`src/rtl/branch_ctrl_pkg.sv`:
```
// Shared types and constants for the branch PC sequencer: state encoding,
// default datapath parameters and the flush counter sizing helper.
package branch_ctrl_pkg;

  localparam int          DEF_XLEN     = 32;
  localparam int          DEF_INC      = 4;
  localparam logic [31:0] DEF_RESET_PC = 32'h0000_0000;

  typedef enum logic [1:0] {
    ST_SEQ   = 2'd0,
    ST_CALC  = 2'd1,
    ST_FLUSH = 2'd2
  } seq_state_e;

  // At least one bit so the counter stays declarable when FLUSH_CYCLES is 1 or 2.
  function automatic int flush_cnt_width(input int cycles);
    if (cycles <= 2) begin
      return 1;
    end else begin
      return $clog2(cycles);
    end
  endfunction

endpackage

```
`src/rtl/Branch_Adder.sv`:
```
// Branch target adder: PC plus a signed byte offset, wrapping modulo 2^XLEN.
module Branch_Adder #(
  parameter int XLEN = 32
) (
  input  logic [XLEN-1:0] PC,
  input  logic [XLEN-1:0] offset,
  output logic [XLEN-1:0] branch_target
);

  assign branch_target = PC + offset;

endmodule

```
`src/rtl/branch_pc_sequencer.sv`:
```
// Fetch PC owner: sequential increment or taken-branch redirect through one
// shared adder, with a fixed-length flush window after every redirect.
module branch_pc_sequencer
  import branch_ctrl_pkg::*;
#(
  parameter int              XLEN         = DEF_XLEN,
  parameter logic [XLEN-1:0] RESET_PC     = XLEN'(DEF_RESET_PC),
  parameter int              INC          = DEF_INC,
  parameter int              FLUSH_CYCLES = 2
) (
  input  logic            clk,
  input  logic            reset,
  input  logic            stall,
  input  logic            br_valid,
  input  logic            br_taken,
  input  logic [XLEN-1:0] br_pc,
  input  logic [XLEN-1:0] br_offset,
  output logic            br_ready,
  output logic [XLEN-1:0] pc,
  output logic            pc_valid,
  output logic            flush,
  output logic            align_err
);

  localparam int              CNT_W    = flush_cnt_width(FLUSH_CYCLES);
  localparam logic [CNT_W-1:0] CNT_LOAD = (FLUSH_CYCLES > 1) ? CNT_W'(FLUSH_CYCLES - 2) : {CNT_W{1'b0}};
  localparam logic [XLEN-1:0]  INC_V    = XLEN'(INC);

  seq_state_e       state_r;
  seq_state_e       state_nxt_s;
  logic [XLEN-1:0]  pc_r;
  logic [XLEN-1:0]  br_pc_r;
  logic [XLEN-1:0]  br_off_r;
  logic [CNT_W-1:0] cnt_r;
  logic [XLEN-1:0]  opa_s;
  logic [XLEN-1:0]  opb_s;
  logic [XLEN-1:0]  sum_s;
  logic             take_s;

  assign take_s = br_valid && br_taken;

  // Operand mux feeding the single shared adder, selected by state.
  always_comb begin
    opa_s = pc_r;
    opb_s = INC_V;
    case (state_r)
      ST_CALC: begin
        opa_s = br_pc_r;
        opb_s = br_off_r;
      end
      ST_SEQ, ST_FLUSH: begin
        opa_s = pc_r;
        opb_s = INC_V;
      end
      default: begin
        opa_s = pc_r;
        opb_s = INC_V;
      end
    endcase
  end

  Branch_Adder #(
    .XLEN(XLEN)
  ) u_adder (
    .PC           (opa_s),
    .offset       (opb_s),
    .branch_target(sum_s)
  );

  // State register.
  always_ff @(posedge clk) begin
    if (reset) begin
      state_r <= ST_SEQ;
    end else begin
      state_r <= state_nxt_s;
    end
  end

  // Next-state logic.
  always_comb begin
    state_nxt_s = state_r;
    case (state_r)
      ST_SEQ: begin
        if (take_s) begin
          state_nxt_s = ST_CALC;
        end else begin
          state_nxt_s = ST_SEQ;
        end
      end
      ST_CALC: begin
        if (FLUSH_CYCLES == 1) begin
          state_nxt_s = ST_SEQ;
        end else begin
          state_nxt_s = ST_FLUSH;
        end
      end
      ST_FLUSH: begin
        if (cnt_r == {CNT_W{1'b0}}) begin
          state_nxt_s = ST_SEQ;
        end else begin
          state_nxt_s = ST_FLUSH;
        end
      end
      default: state_nxt_s = ST_SEQ;
    endcase
  end

  // Moore output decode; align_err looks at the redirect sum while in CALC.
  always_comb begin
    br_ready  = 1'b0;
    pc_valid  = 1'b0;
    flush     = 1'b0;
    align_err = 1'b0;
    case (state_r)
      ST_SEQ: begin
        br_ready = 1'b1;
        pc_valid = 1'b1;
      end
      ST_CALC: begin
        flush = 1'b1;
        if ((sum_s % INC_V) != {XLEN{1'b0}}) begin
          align_err = 1'b1;
        end else begin
          align_err = 1'b0;
        end
      end
      ST_FLUSH: begin
        flush = 1'b1;
      end
      default: begin
        br_ready = 1'b0;
      end
    endcase
  end

  // PC, latched branch operands and flush counter.
  always_ff @(posedge clk) begin
    if (reset) begin
      pc_r     <= RESET_PC;
      br_pc_r  <= {XLEN{1'b0}};
      br_off_r <= {XLEN{1'b0}};
      cnt_r    <= {CNT_W{1'b0}};
    end else begin
      case (state_r)
        ST_SEQ: begin
          if (take_s) begin
            br_pc_r  <= br_pc;
            br_off_r <= br_offset;
          end else if (!stall) begin
            pc_r <= sum_s;
          end else begin
            pc_r <= pc_r;
          end
        end
        ST_CALC: begin
          pc_r  <= sum_s;
          cnt_r <= CNT_LOAD;
        end
        ST_FLUSH: begin
          if (cnt_r != {CNT_W{1'b0}}) begin
            cnt_r <= cnt_r - {{(CNT_W-1){1'b0}}, 1'b1};
          end else begin
            cnt_r <= cnt_r;
          end
        end
        default: begin
          pc_r <= pc_r;
        end
      endcase
    end
  end

  assign pc = pc_r;

endmodule
```
`config.mk`:
```
export PLATFORM = asap7
export DESIGN_NAME = branch_pc_sequencer
export DESIGN_NICKNAME = d
export VERILOG_FILES = /design/src/rtl/branch_ctrl_pkg.sv /design/src/rtl/Branch_Adder.sv /design/src/rtl/branch_pc_sequencer.sv
export SDC_FILE = /design/constraint.sdc
export NUM_CORES = 1
export LEC_CHECK = 0
export BUFFER_PORTS_ARGS = -buffer_cell BUFx4_ASAP7_75t_R
export CORE_MARGIN = 1
export CORE_UTILIZATION = 45
export CORNER = WC
export CTS_BUF_LIST = BUFx8_ASAP7_75t_R
export CTS_CLUSTER_DIAMETER = 30
export DETAILED_ROUTE_END_ITERATION = 10
export GPL_TIMING_DRIVEN = 0
export PLACE_DENSITY_LB_ADDON = 0.3
export SETUP_SLACK_MARGIN = 20.0
export SKIP_CTS_REPAIR_TIMING = 1
export SYNTH_ARGS = -nofsm -noshare
export SYNTH_HDL_FRONTEND = slang
export SYNTH_SLANG_ARGS = --single-unit
export TNS_END_PERCENT = 100
```
`constraint.sdc`:
```
# times in ps, capacitances in fF
create_clock -name clk -period 575 [get_ports clk]
set_input_delay 28.75 -clock clk [delete_from_list [all_inputs] [get_ports clk]]
set_output_delay 28.75 -clock clk [all_outputs]
set_load 2 [all_outputs]
```
# [Word-level counts from Yosys, hierarchy flattened]
# Cells that the tools add are included.
[word_totals] ff_bits=99 in_bits=69 output_inout_bits=36 elab_cells=33
[classes] mux=14 n_eq_ne=4 reduce_logical=8 addsub=2
[ops] operator="2-to-1 mux 32 bit" count=4
[ops] operator="case mux 32 bit (2 select lines)" count=1
[ops] operator="adder 32 bit" count=1
[ops] operator="nonzero test 32 bit" count=1
[ops] operator="2-to-1 mux 1 bit" count=6
[ops] operator="case mux 2 bit (3 select lines)" count=1
[ops] operator="!= test 2 bit, second input constant" count=2
[ops] operator="nonzero test 2 bit" count=2
[ops] operator="AND reduction 3 bit" count=1
[ops] operator="== test 2 x 1 -> 1 bit, second input constant" count=1
[ops] operator="== test 2 bit, second input constant" count=1
[ops] operator="logical NOT 2 bit" count=1
[ops] operator="2-to-1 mux 2 bit" count=1
[ops] operator="case mux 1 bit (2 select lines)" count=1
[ops] operator="AND reduction 2 bit" count=1
[ops] operator="OR reduction 2 bit" count=1
[ops] operator="logical AND 1 bit" count=1
[ops] operator="subtractor 1 bit, second input constant" count=1

# [Depth between registers and ports, before layout]
# Gate-level depths: netlist of the first run.
[depth] depth_word=6 mapped_depth=11 depth_no_buf=9

# [By module]
# Synthesis of the first run repeated with hierarchy kept, for this count alone.
[hier_totals] cells_unflattened=842 area_unflattened_um2=107.178
[modules_own_cells] module="branch_pc_sequencer" seq_area_each_um2=28.577 area_per_inst_um2=75.087 cells_each=570 n_inst=1
[modules_own_cells] module="Branch_Adder" seq_area_each_um2=0.000 area_per_inst_um2=32.091 cells_each=272 n_inst=1

# [Least setup slack after synthesis of the first run]
# OpenSTA, ideal clock, no wires.
[synth_path] kind="reg-to-reg" startpoint="register state_r[1]" endpoint="register pc_r[28] (netlist: pc[28])" arrival_time_ps=511.4 synth_period_minus_slack_ps=541.4 setup_ps=30.0 setup_slack_ps=33.6 stages_incl_launch_ff=11 path_buffers=2 required_ps=545.0 cell_sequence="DFFHQNx1 BUFx6f NAND2x2 BUFx6f NOR2x1 OR3x1 AO221x1 AO21x1 AO21x1 NAND2x1 AND4x2"
[synth_between] elab_chain_len=6 elab_cells_between_ends=12 cone_classes="add/sub: 1; eq/ne: 3; mux: 5; reduce/logical: 3"
[synth_lines] item="from (decl)" line_no="branch_pc_sequencer.sv:29" text="seq_state_e state_r;"
[synth_lines] item="from (signal assigned)" line_no="branch_pc_sequencer.sv:75" text="state_r <= state_nxt_s;"
[synth_lines] item="== test 2 x 1 -> 1 bit" line_no="branch_pc_sequencer.sv:46, branch_pc_sequencer.sv:144"
[synth_lines] item="2-to-1 mux 32 bit" line_no="branch_pc_sequencer.sv:46" text="case (state_r)"
[synth_lines] item="adder 32 bit" line_no="Branch_Adder.sv:10" text="assign branch_target = PC + offset;"
[synth_lines] item="2-to-1 mux 32 bit" line_no="branch_pc_sequencer.sv:149" text="end else if (!stall) begin"
[synth_lines] item="2-to-1 mux 32 bit" line_no="branch_pc_sequencer.sv:146" text="if (take_s) begin"
[synth_lines] item="case mux 32 bit (2 select lines)" line_no="branch_pc_sequencer.sv:144" text="case (state_r)"
[synth_lines] item="to (signal assigned)" line_no="branch_pc_sequencer.sv:150" text="pc_r <= sum_s;"
[synth_lines] item="to (signal assigned)" line_no="branch_pc_sequencer.sv:152" text="pc_r <= pc_r;"
[synth_lines] item="to (signal assigned)" line_no="branch_pc_sequencer.sv:156" text="pc_r <= sum_s;"
[synth_lines] item="to (decl)" line_no="branch_pc_sequencer.sv:31" text="logic [XLEN-1:0] pc_r;"
# Several ways; a longest one is shown, not always the timed one. The select of a mux whose other input is x is not followed.
# A chain may end at the register's enable or synchronous reset.

# [Worst setup path after layout of the first run]
[layout_path] startpoint="register state_r[1]" endpoint="register pc_r[30] (netlist: pc[30])"
# Same word-level chain as after synthesis.

==> results.sh, run 1 <==
export IMPL_outcome="finished, final reports clean"
export IMPL_crit_family="simple AND/OR/NAND/NOR gates"
export IMPL_critPathSlowestCell="DFFHQNx1"
export IMPL_synth_cell_types=42
export IMPL_rsz0062_at_grt="yes"
export IMPL_clk_latency_ps=82
export IMPL_viasPerCell=7.20
export IMPL_clock_sinks=98
export IMPL_grt_pass1_vias=7076
export IMPL_grt_use_m4_pct=2.31
export IMPL_hp_class="in -> reg"
export IMPL_start_util_pct=45.5
export IMPL_slew_headroom_pct=57.5
export IMPL_io_pins=105
export IMPL_wire_per_inst_um=2.18
export IMPL_skew_ps=6.38
export IMPL_critPathLaunchType="register"
export IMPL_finalCriticalPeriod_ps=562
export IMPL_min_period_over_period_pct=97.7
export IMPL_dp_final_hpwl_mm=1.96
export IMPL_p_total_uw=423
export IMPL_tritoncts="built"
export IMPL_final_max_slew_viol_count=0
export IMPL_root_buffer="BUFx8"
export IMPL_ir_drop_mv=1.40
export IMPL_postSynthRegisterBits=98
export IMPL_portBuffers=104
export IMPL_num_antenna_cells=0
export IMPL_grtUsageTotal_pct=9.82
export IMPL_seq_area_frac_synth_pct=27.4
export IMPL_max_stage_delay_ps=110
export IMPL_cp_required_ps=637
export IMPL_clk_path_buf_depth=2
export IMPL_cpMostUsedCell="BUFx6f"
export IMPL_timing_max_cap_violations=0
export IMPL_post_place_ws_ps=-15.6
export IMPL_path_clk_slew_ps=32
export IMPL_area_growth_syn_to_layout_pct=18.6
export IMPL_fin_ws_ps=13.3
export IMPL_die_w_um=17.2
export IMPL_worst_pin_slew_ps=136
export IMPL_synth_cells=867
export IMPL_avgSynthCellArea_sq_um=0.120
export IMPL_cts_htree_levels=3
export IMPL_finalNetCount=1075
export IMPL_rows=56
export IMPL_drc_errors=0
export IMPL_core_area_sq_um=229
export IMPL_grt_first_pass_wirelength_mm=3.71
export IMPL_p_leak_nw=1710
export IMPL_m4_length_um=246
export IMPL_fmax_ghz=1.78
export IMPL_busiest_layer="M2"
export IMPL_setup_worst_path_end_class="register"
export IMPL_grt_max_degree=19
export IMPL_final_antenna_net_count=0
export IMPL_use_m3_pct=18.5
export IMPL_dieArea_sq_um=297
export IMPL_crit_arrival_ps=624
export IMPL_first_pass_iters=4
export IMPL_p_per_area_mw_per_mm2=3420
export IMPL_gp_congestion=0.584
export IMPL_crit_path_max_fanout=7
export IMPL_syn_num_nets=936
export IMPL_netlist_area_sq_um=104
export IMPL_wl_mm=2.45
export IMPL_drt_initial_drc_count=154
export IMPL_setup_viol=0
export IMPL_final_layout_size_suffix_gt1_share_pct=54.2
export IMPL_wl_m3_mm=1.12
export IMPL_hold_violations=0
export IMPL_yosysWarnings=1
export IMPL_crit_buf_inv=2
export IMPL_criticalPathCategory="reg -> reg"
export IMPL_drt_m2_wl_mm=1.02
export IMPL_cp_cell_sequence="BUFx6f > NAND2x2 > BUFx6f > NOR2x2 > OR3x1 > AO21x2 > AOI21x1 > OA31x2 > OR5x1 > AND4x2"
export IMPL_die_y_um=17.2
export IMPL_cts_buffers=9
export IMPL_layout_commonest_cell="BUFx2"
export IMPL_gr_total_overflow=0
export IMPL_use_m2_pct=24.8
export IMPL_vias=8086
export IMPL_mostFrequentLayoutCells="128 x BUFx2, 104 x BUFx4, 98 x DFFHQNx1, 88 x OA211x2, 86 x NAND2x1"
final cells by class:
type | count | area [sq um]
inverter | 55 | 2.48
clock buffer | 9 | 1.57
fill | 1258 | 106
buffer | 124 | 9.77
sequential | 98 | 28.6
clock inverter | 7 | 1.31
multi-input combinational | 588 | 64.0
timing repair buffer | 130 | 12.9
tap | 112 | 3.27
per-layer routing:
layer | part of all wire, % | vias up
M2 | 42 | 4295
M5 | 2.8 | 0
M1 | - | 3217
M3 | 46 | 494
M4 | 10 | 80
M7 | 0 | -
M6 | 0 | 0
power by group:
group          internal (mW)  switching, mW
combinational         0.0713         0.0522
sequential             0.174         0.0127
clock                 0.0482         0.0636
cells in the mapped netlist (all sizes together):
master	instances	area, sq um
INV	55	2.48
BUF	126	9.64
OA211	88	10.3
AO221	8	1.17
OA31	2	0.437
NAND3	4	0.642
AO32	3	0.350
OAI22	2	0.292
AOI21	12	1.40
AOI211	6	1.05
OA21	29	2.96
AO31	4	0.933
NOR3	3	0.481
OAI21	11	1.28
OR3	32	2.80
OR5	3	0.350
AND3	24	2.10
AO21	57	5.00
XOR2	28	4.49
XNOR2	20	3.24
NAND2	88	7.81
OR2	32	2.80
NOR2	36	3.15
DFFHQN	98	28.6
AND4	18	1.88
AOI221	3	0.612
AO211	1	0.233
AND2	36	3.21
OA221	1	0.233
OR4	12	1.22
AND5	1	0.117
MAJ	24	3.15
sequential cells by signal (all words and copies together), names as in the netlist:
| signal | cells |
|---|---|
| state_r | 2 |
| br_off_r | 32 |
| br_pc_r | 32 |
| pc | 32 |
cells by family (layout without fill, tap and decap cells):
group,count (synthesis),after routing,share of synthesized area [%]
AND/OR/NAND/NOR,289,289,25.5
AO/OA/AOI/OAI,227,227,25.1
buffers and inverters,181,325,11.6
flip-flops,98,98,27.4
XOR/XNOR,48,48,7.41
adder cells (fa/ha/maj),24,24,3.02
worst register-to-register path, stage by stage (launching register included):
cell and delay [ps]:
DFFHQNx1 110, BUFx6f 48, NAND2x2 36, BUFx6f 42
NOR2x2 18, OR3x1 55, AO21x2 49, AOI21x1 37
OA31x2 62, OR5x1 35, AND4x2 51
path summary, 6_finish.rpt:
kind / slack [ps] / cells after the start / end / startpoint
setup reg to reg: 13 / 10 / pc[30] / state_r[1]
hold reg to reg: 94 / 2 / pc[14] / pc[14]
hold / removal: 32 / 3 / br_off_r[3] / br_offset[3]
setup / recovery: 13 / 10 / pc[30] / state_r[1]
per-stage QoR:
stage | setup TNS [ps] | util (%) | hold slack [ps] | area (sq um) | instances
2_1_floorplan | 0 | - | 69.5 | 104 | 867
3_3_place_gp | -23.8 | 51.5 | 93.0 | 118 | 1083
3_5_place_dp | -23.2 | 51.5 | 93.0 | 118 | 1083
4_1_cts | -23.3 | 52.8 | 28.9 | 121 | 1099
5_1_grt | 0 | 54.0 | 28.1 | 124 | 1123
6_report | 0 | 54.0 | 31.6 | 124 | 1123
Note: power is estimated with default switching activity, not from simulation.
==> inputs of run 2 (changes only) <==
--- a/config.mk
+++ b/config.mk
@@ -6,13 +6,15 @@
 export NUM_CORES = 1
 export LEC_CHECK = 0
 export BUFFER_PORTS_ARGS = -buffer_cell BUFx4_ASAP7_75t_R
+export CELL_PAD_IN_SITES_DETAIL_PLACEMENT = 0
+export CELL_PAD_IN_SITES_GLOBAL_PLACEMENT = 2
 export CORE_MARGIN = 1
-export CORE_UTILIZATION = 45
+export CORE_UTILIZATION = 39
 export CORNER = WC
 export CTS_BUF_LIST = BUFx8_ASAP7_75t_R
 export CTS_CLUSTER_DIAMETER = 30
 export DETAILED_ROUTE_END_ITERATION = 10
-export GPL_TIMING_DRIVEN = 0
+export GPL_TIMING_DRIVEN = 1
 export PLACE_DENSITY_LB_ADDON = 0.3
 export SETUP_SLACK_MARGIN = 20.0
 export SKIP_CTS_REPAIR_TIMING = 1
==> results.sh, run 2 (synthesis results as in run 1) <==
export IMPL_core_area_sq_um=264
export IMPL_min_period_over_period_pct=99.0
export IMPL_die_w_um=18.4
export IMPL_vias=7948
export IMPL_cts_htree_levels=3
export IMPL_rsz0062_at_grt="yes"
export IMPL_drc_errors=0
export IMPL_nFillCells=1347
export IMPL_io_pins=105
export IMPL_cp_required_ps=630
export IMPL_die_y_um=18.4
export IMPL_viasPerCell=7.35
export IMPL_crit_arrival_ps=624
export IMPL_cts_buffers=9
export IMPL_skew_ps=6.02
export IMPL_hold_violations=0
export IMPL_place_area_sq_um=115
export IMPL_tns_ps=0
export IMPL_holdPathStages=2
export IMPL_portBuffers=104
export IMPL_post_place_ws_ps=7.42
export IMPL_grt_pass1_vias=6996
export IMPL_tritoncts="built"
export IMPL_slew_headroom_pct=32.8
export IMPL_p_leak_nw=1640
export IMPL_root_buffer="BUFx8"
export IMPL_reg2reg_depth=9
export IMPL_first_pass_iters=4
export IMPL_critPathLaunchType="register"
export IMPL_ir_drop_mv=1.55
export IMPL_grt_first_pass_wirelength_mm=3.77
export IMPL_clk_latency_ps=81
export IMPL_fin_area_sq_um=121
export IMPL_worst_pin_slew_ps=215
export IMPL_hp_class="in -> reg"
export IMPL_clk_path_buf_depth=2
export IMPL_mostFrequentLayoutCells="104 x BUFx4, 96 x DFFHQNx1, 88 x OA211x2, 86 x NAND2x1, 72 x BUFx2"
export IMPL_drt_initial_drc_count=188
export IMPL_setup_viol=0
export IMPL_finalNetCount=1025
export IMPL_p_total_uw=425
export IMPL_outcome="finished, final reports clean"
export IMPL_dp_cells=1042
export IMPL_dp_final_hpwl_mm=1.96
export IMPL_rows=60
export IMPL_grt_max_degree=58
export IMPL_whs_ps=4.22
export IMPL_criticalPathCategory="reg -> reg"
export IMPL_layout_commonest_cell="BUFx4"
export IMPL_grtUsageTotal_pct=8.67
export IMPL_crit_path_max_fanout=5
export IMPL_gr_total_overflow=0
export IMPL_finalCriticalPeriod_ps=569
export IMPL_fin_cells=1081
export IMPL_wl_mm=2.51
export IMPL_clock_sinks=98
export IMPL_final_core_util_pct=45.7
export IMPL_num_antenna_cells=0
export IMPL_path_clk_slew_ps=34
export IMPL_timing_max_cap_violations=0
export IMPL_setup_worst_path_end_class="register"
export IMPL_gp_congestion=0.612
export IMPL_wire_per_inst_um=2.32
export IMPL_final_antenna_net_count=0
export IMPL_area_growth_syn_to_layout_pct=15.7
export IMPL_start_util_pct=39.5
export IMPL_final_layout_size_suffix_gt1_share_pct=51.9
export IMPL_fmax_ghz=1.76
export IMPL_final_max_slew_viol_count=0
export IMPL_dieArea_sq_um=337
export IMPL_p_per_area_mw_per_mm2=3520
export IMPL_fin_ws_ps=5.93
run 2: cell count changes in the layout (fill, tap and decap cells not counted), moves of 4 or more:
cell,delta
BUFx2,-56
BUFx3,+8
BUFx4f,-4
BUFx6f,-4
run 2: final cells by class:
class / instances / area [sq um] / share of cell area (%)
multi-input combinational: 588 / 63.9 / 52.9
inverter: 55 / 2.52 / 2.09
sequential: 98 / 28.6 / 23.7
timing repair inverter: 1 / 0.0583 / 0.0483
tap: 120 / 3.50 / 2.90
timing repair buffer: 203 / 19.2 / 15.9
clock buffer: 10 / 1.75 / 1.45
clock inverter: 6 / 1.27 / 1.05
run 2: critical path, stage by stage, from the launching register on:
cell	delay [ps]
DFFHQNx2	127
BUFx6f	45
OA211x2	65
OR4x1	66
OA31x2	41
AO21x1	42
OAI21x1	34
AO21x2	46
XNOR2x2	58
OAI21x1	18
run 2: worst paths after layout:
path                    from     endpoint  slack [ps]
setup / recovery  state_r[1]       pc[21]           6
hold / removal     br_pc[28]  br_pc_r[28]           4
setup reg to reg  state_r[1]       pc[21]           6
hold reg to reg       pc[20]       pc[20]          93
run 2: power breakdown:
| group | total [mW] | switching [mW] | internal [mW] |
|---|---|---|---|
| Combinational | 0.123 | 0.0536 | 0.0680 |
| Sequential | 0.184 | 0.0103 | 0.174 |
| Clock | 0.118 | 0.0655 | 0.0526 |
| Total | 0.425 | 0.129 | 0.294 |
run 2: layer usage:
layer  wire length [um]  track usage, %  vias to the layer above  share of wire (%)
M3                 1070            14.8                      440                 43
M6                    0               0                        0                  0
M5                   65            1.91                        0                2.6
M2                 1170            24.0                     4326                 46
M4                  206            2.00                       65                8.2
M7                    0               0                        -                  0
M1                    -               -                     3117                  -
